===== src/rtl/uart_tx_arbiter.sv =====
// Shares one uart_tx between NUM_REQ byte producers: round-robin arbitration with
// optional packet locking, send/busy handshake, per-requester acknowledge.
module uart_tx_arbiter #(
  parameter int NUM_REQ       = 4,
  parameter int GAP_CYCLES    = 0,
  parameter int START_TIMEOUT = 1024
) (
  input  logic                 clk,
  input  logic                 rst_n,
  input  logic [NUM_REQ-1:0]   req,
  input  logic [NUM_REQ-1:0]   req_last,
  input  logic [8*NUM_REQ-1:0] req_data,
  output logic [NUM_REQ-1:0]   ack,
  output logic [NUM_REQ-1:0]   grant,
  output logic                 tx_send,
  output logic [7:0]           tx_data,
  input  logic                 tx_busy,
  output logic                 timeout_err
);

  // state   | meaning
  // S_IDLE  | no frame in flight; arbitrate once the transmitter is free
  // S_START | tx_send high, waiting for busy (bounded by START_TIMEOUT)
  // S_WAIT  | byte accepted, waiting for the frame to finish
  // S_GAP   | enforced idle spacing before the next arbitration

  localparam int CNT_MAX = (START_TIMEOUT > GAP_CYCLES) ? START_TIMEOUT : GAP_CYCLES;
  localparam int CW      = $clog2(CNT_MAX + 1);
  localparam int PW      = (NUM_REQ > 1) ? $clog2(NUM_REQ) : 1;

  localparam logic [CW-1:0] TO_LAST  = CW'(START_TIMEOUT - 1);
  localparam logic [CW-1:0] GAP_LAST = (GAP_CYCLES > 0) ? CW'(GAP_CYCLES - 1) : '0;

  typedef enum logic [1:0] {
    S_IDLE  = 2'd0,
    S_START = 2'd1,
    S_WAIT  = 2'd2,
    S_GAP   = 2'd3
  } state_t;

  state_t               state_q, state_d;
  logic [CW-1:0]        cnt_q, cnt_d;
  logic [PW-1:0]        ptr_q, ptr_d;
  logic                 lock_q, lock_d;
  logic [NUM_REQ-1:0]   grant_q, grant_d;
  logic [NUM_REQ-1:0]   ack_q, ack_d;
  logic                 tx_send_q, tx_send_d;
  logic [7:0]           tx_data_q, tx_data_d;
  logic                 timeout_q, timeout_d;

  logic                 rr_found;
  logic [PW-1:0]        rr_idx;
  logic [PW-1:0]        win_idx;

  // Round-robin search starting just after the last owner.
  always_comb begin
    int idx;
    rr_found = 1'b0;
    rr_idx   = ptr_q;
    idx      = 0;
    for (int k = 1; k <= NUM_REQ; k++) begin
      idx = int'(ptr_q) + k;
      if (idx >= NUM_REQ) idx = idx - NUM_REQ;
      if (!rr_found && req[idx]) begin
        rr_found = 1'b1;
        rr_idx   = PW'(idx);
      end
    end
  end

  always_comb begin
    state_d   = state_q;
    cnt_d     = cnt_q;
    ptr_d     = ptr_q;
    lock_d    = lock_q;
    grant_d   = grant_q;
    ack_d     = '0;
    tx_send_d = tx_send_q;
    tx_data_d = tx_data_q;
    timeout_d = 1'b0;
    win_idx   = rr_idx;

    case (state_q)
      S_IDLE: begin
        if (!tx_busy && (req != '0)) begin
          // A locked owner keeps the transmitter only while it still requests.
          if (lock_q && req[ptr_q]) begin
            win_idx = ptr_q;
          end else begin
            lock_d  = 1'b0;
            win_idx = rr_idx;
          end
          tx_data_d        = req_data[8*win_idx +: 8];
          grant_d          = '0;
          grant_d[win_idx] = 1'b1;
          ptr_d            = win_idx;
          tx_send_d        = 1'b1;
          cnt_d            = '0;
          state_d          = S_START;
        end
      end

      S_START: begin
        if (tx_busy) begin
          tx_send_d    = 1'b0;
          ack_d[ptr_q] = 1'b1;
          lock_d       = ~req_last[ptr_q];
          cnt_d        = '0;
          state_d      = S_WAIT;
        end else if (cnt_q == TO_LAST) begin
          tx_send_d = 1'b0;
          timeout_d = 1'b1;
          lock_d    = 1'b0;
          grant_d   = '0;
          cnt_d     = '0;
          state_d   = S_IDLE;
        end else begin
          cnt_d = cnt_q + 1'b1;
        end
      end

      S_WAIT: begin
        if (!tx_busy) begin
          cnt_d = '0;
          if (GAP_CYCLES > 0) begin
            state_d = S_GAP;
          end else begin
            state_d = S_IDLE;
            if (!lock_q) grant_d = '0;
          end
        end
      end

      S_GAP: begin
        if (cnt_q == GAP_LAST) begin
          cnt_d   = '0;
          state_d = S_IDLE;
          if (!lock_q) grant_d = '0;
        end else begin
          cnt_d = cnt_q + 1'b1;
        end
      end

      default: begin
        state_d   = S_IDLE;
        cnt_d     = '0;
        tx_send_d = 1'b0;
        grant_d   = '0;
        lock_d    = 1'b0;
      end
    endcase
  end

  always_ff @(posedge clk or negedge rst_n) begin
    if (!rst_n) begin
      state_q   <= S_IDLE;
      cnt_q     <= '0;
      ptr_q     <= PW'(NUM_REQ - 1);
      lock_q    <= 1'b0;
      grant_q   <= '0;
      ack_q     <= '0;
      tx_send_q <= 1'b0;
      tx_data_q <= 8'h00;
      timeout_q <= 1'b0;
    end else begin
      state_q   <= state_d;
      cnt_q     <= cnt_d;
      ptr_q     <= ptr_d;
      lock_q    <= lock_d;
      grant_q   <= grant_d;
      ack_q     <= ack_d;
      tx_send_q <= tx_send_d;
      tx_data_q <= tx_data_d;
      timeout_q <= timeout_d;
    end
  end

  assign ack         = ack_q;
  assign grant       = grant_q;
  assign tx_send     = tx_send_q;
  assign tx_data     = tx_data_q;
  assign timeout_err = timeout_q;

endmodule


===== config.mk =====
export PLATFORM = asap7
export DESIGN_NAME = uart_tx_arbiter
export DESIGN_NICKNAME = d
export VERILOG_FILES = /design/src/rtl/uart_tx_arbiter.sv
export SDC_FILE = /design/constraint.sdc
export NUM_CORES = 1
export LEC_CHECK = 0
export BUFFER_PORTS_ARGS = -buffer_cell BUFx2_ASAP7_75t_R
export CAP_MARGIN = 30
export CORE_ASPECT_RATIO = 1.25
export CORE_UTILIZATION = 35
export CORNER = WC
export CTS_CLUSTER_DIAMETER = 20
export DETAILED_ROUTE_END_ITERATION = 12
export PLACE_DENSITY = 0.69
export SLEW_MARGIN = 20
export SYNTH_ARGS = -nofsm -noshare
export SYNTH_HDL_FRONTEND = slang
export SYNTH_SLANG_ARGS = --single-unit

===== constraint.sdc =====
# times in ps, capacitances in fF
create_clock -name clk -period 495 [get_ports clk]
set_input_delay 148.5 -clock clk [delete_from_list [all_inputs] [get_ports clk]]
set_output_delay 148.5 -clock clk [all_outputs]
set_load 3 [all_outputs]

==> key figures <==
Status
  – Status: finished with violations
  – Violated checks: setup timing

Critical path
  – Critical Path Source Type: flip-flop
  – Crit path buf inv count: 2
  – Crit Path Max Fanout: 7
  – Top delay family on crit path: compound AO/OA/AOI/OAI gates
  – Crit-path slowest cell: DFFASRHQNx1
  – Setup crit end kind: flip-flop
  – Worst EP required: 548 ps
  – Critical Path AT: 560 ps
  – RR Endpoint: tx_data[6]
  – Reg2reg path depth: 8
  – Critical path class: reg2reg
  – Worst setup path startpoint: ptr_q[0]
  – CP cell instances: BUFx6f, AND2x4, AO211x2, OA211x2, BUFx3, OR5x1, OA211x2, AOI221x1
  – Worst setup path end: tx_data[6]
  – Critical Path Max Stage Delay: 104 ps
  – Critical Path Stages: 8
  – Crit Reg-Reg Startpoint: ptr_q[0]
  – R2r setup slk: -12 ps
  – CP most frequent cell: OA211x2

Clock network
  – CTS tree: done
  – Clk root buf: BUFx4
  – TritonCTS sink count: 34
  – Total clock buffers created by CTS: 5
  – Clk buf depth: 2
  – Clock Latency Late Sink: 79 ps
  – H-Tree Depth: 2
  – Clk pin slew, worst setup/hold paths: 32 ps

Synth
  – Yosys reg bits: 34
  – Warnings from Yosys: 1
  – Synthesized area per cell: 0.125 um^2
  – Mapped cell area: 41.8 um^2
  – Count of different cell masters after synthesis: 37
  – Cells after Synth: 334
  – Part of the Yosys area used for sequential elements: 30.8%

Finish
  – Design area: 54.4 um^2
  – Final core utilization: 47.1%
  – Fraction of layout cells with a size suffix above 1: 39.5%
  – Multi-input logic area: 25.4 um^2
  – Storage cell area: 12.9 um^2
  – Area grow syn2layout: 30.1%
  – Fin cells: 556
  – Fill count: 631
  – Final nets: 510
  – Ant. Diodes: 0

Placed design
  – GPL Wtd Cong: 0.535
  – Dpl ws: -65.1 ps
  – Placed instance count: 537
  – Dpl hpwl: 746 um
  – Cell Area, Placed: 52.0 um^2
  – I/O Buffers: 60

Floorplanning
  – Core area: 115 um^2
  – Die height: 14.2 um
  – # rows: 44
  – # IOs: 61
  – Initial Util: 36.2%
  – Die ar.: 167 um^2
  – Die Span X: 11.8 um

Routing
  – WL final: 1030 um
  – DRT Pass-1 Iters: 3
  – Wire per inst: 1.85 um
  – DRT iter0 DRCs: 104
  – Detail-routed via count per cell: 6.74
  – Total number of vias: 3750
  – Post-route ant nets: 0
  – Residual DRC count: 0

STA
  – Setup violators final: 12
  – Worst Hold Slack: 79.5 ps
  – Slew Limit Fails: 0
  – Final Skew: 4.64 ps
  – Hold Fails Final Rpt: 0
  – Ratio of final minimum period to clock period: 102%
  – Max Clk Rate: 1.97 GHz
  – Fin crit period: 507 ps
  – Slew HR: 53.0%
  – Setup TNS: -86.8 ps
  – Worst-margin pin slew: 150 ps
  – Setup ws final: -12.3 ps
  – Unrepaired setup endpoints after global routing: yes

Pwr
  – Pwr per Cell Area: 8960 mW/mm^2
  – Overall power: 0.487 mW
  – Leakage: 526 nW
  – Peak supply drop: 2.50 mV

Job
  – Max-cap viol count: 0

Global route
  – Vias in the first global route: 3576
  – GRT Total Usage: 7.59%
  – Largest net degree at the start of global routing: 51
  – First-pass GRT wire length: 1650 um
  – Grt ovf: 0

Worst hold path
  – Type of the worst min-delay path: in2async
-- cell type report --
type	count	area share [%]
tie	34	2.74
inverter	48	3.97
timing repair buffer	111	16.3
clock buffer	8	1.90
sequential	34	23.7
multi-input combinational	233	46.7
tap	88	4.72
-- kinds of logic (layout without fill, tap and decap cells) --
group	count (synthesis)	count (layout)	synth area share, %
DFF	34	34	30.8
and+or+nand+nor	143	143	31.8
AOI/OAI and AO/OA	77	82	24.1
other	1	34	0.105
buffers and inverters	71	167	10.1
xor gates and xnor gates	8	8	3.07
-- timing repair --
action | in CTS | in global routing
resized for setup | 3 | 0
setup endpoints to repair | 13 | 12
pin swaps | 15 | 8
hold buffers | 0 | 0
setup buffers | 5 | 0
cloned | 6 | 0
-- power breakdown --
group	switching (mW)	leakage, nW	internal (mW)	total [mW]
Clock	0.0212	18.2	0.0301	0.0513
Sequential	0.0133	72.0	0.0785	0.0919
Combinational	0.177	436	0.166	0.344
-- cells in the mapped netlist --
cell type | instances | area (um^2)
OA211x2 | 20 | 2.33
AO211x2 | 1 | 0.233
OA31x2 | 1 | 0.219
AO32x1 | 17 | 1.98
AO221x1 | 2 | 0.292
OAI22x1 | 2 | 0.292
AO31x2 | 1 | 0.233
BUFx6f | 2 | 0.292
AND2x2 | 13 | 1.14
BUFx12f | 1 | 0.262
AND4x1 | 3 | 0.306
XOR2x2 | 3 | 0.481
AOI211x1 | 3 | 0.525
NAND2x1 | 58 | 5.07
DFFASRHQNx1 | 34 | 12.9
TIEHIx1 | 1 | 0.0437
XNOR2x2 | 5 | 0.802
AOI221x1 | 9 | 1.84
OA21x2 | 5 | 0.510
INVx1 | 47 | 2.06
AND5x1 | 1 | 0.117
AOI21x1 | 1 | 0.117
BUFx4f | 1 | 0.117
OAI21x1 | 4 | 0.467
OR4x1 | 4 | 0.408
AND2x4 | 1 | 0.146
NOR2x2 | 1 | 0.146
NOR2x1 | 8 | 0.700
BUFx3 | 3 | 0.262
OA33x2 | 1 | 0.146
OR2x2 | 8 | 0.700
INVx3 | 1 | 0.0729
OR5x1 | 18 | 2.10
BUFx2 | 16 | 1.17
AO21x1 | 10 | 0.875
AND3x1 | 20 | 1.75
OR3x1 | 8 | 0.700
-- cell usage in the layout, fill, tap and decap left out, drive strengths merged, types with 12 or more instances in the layout --
cell	instances
AND2	14
INV	48
DFFASRHQN	34
OA211	20
AND3	20
AO21	12
NAND2	58
BUF	119
AO32	17
TIEHI	34
OR5	18
-- layer usage --
metal  share of wire (%)  routed length [um]  track usage [%]
M5                   4.7                  48             2.68
M6                     0                   0                0
M3                    50                 514             15.9
M7                     0                   0                0
M2                    35                 358             16.3
M4                    11                 110             1.94
-- flip-flops by register name (all words and copies together) (netlist names) --
register	flops
tx_data	8
timeout_err	1
lock_q	1
ptr_q	2
grant	4
cnt_q	11
tx_send	1
ack	4
state_q	2
-- worst min-delay path by stage --
stage,startpoint,endpoint
2_1_floorplan,tx_send,tx_send
5_1_grt,rst_n,cnt_q[3]
3_5_place_dp,tx_send,tx_send
4_1_cts,rst_n,cnt_q[3]
6_report,rst_n,cnt_q[3]
3_3_place_gp,tx_send,tx_send
(Power assumes the default switching activity.)
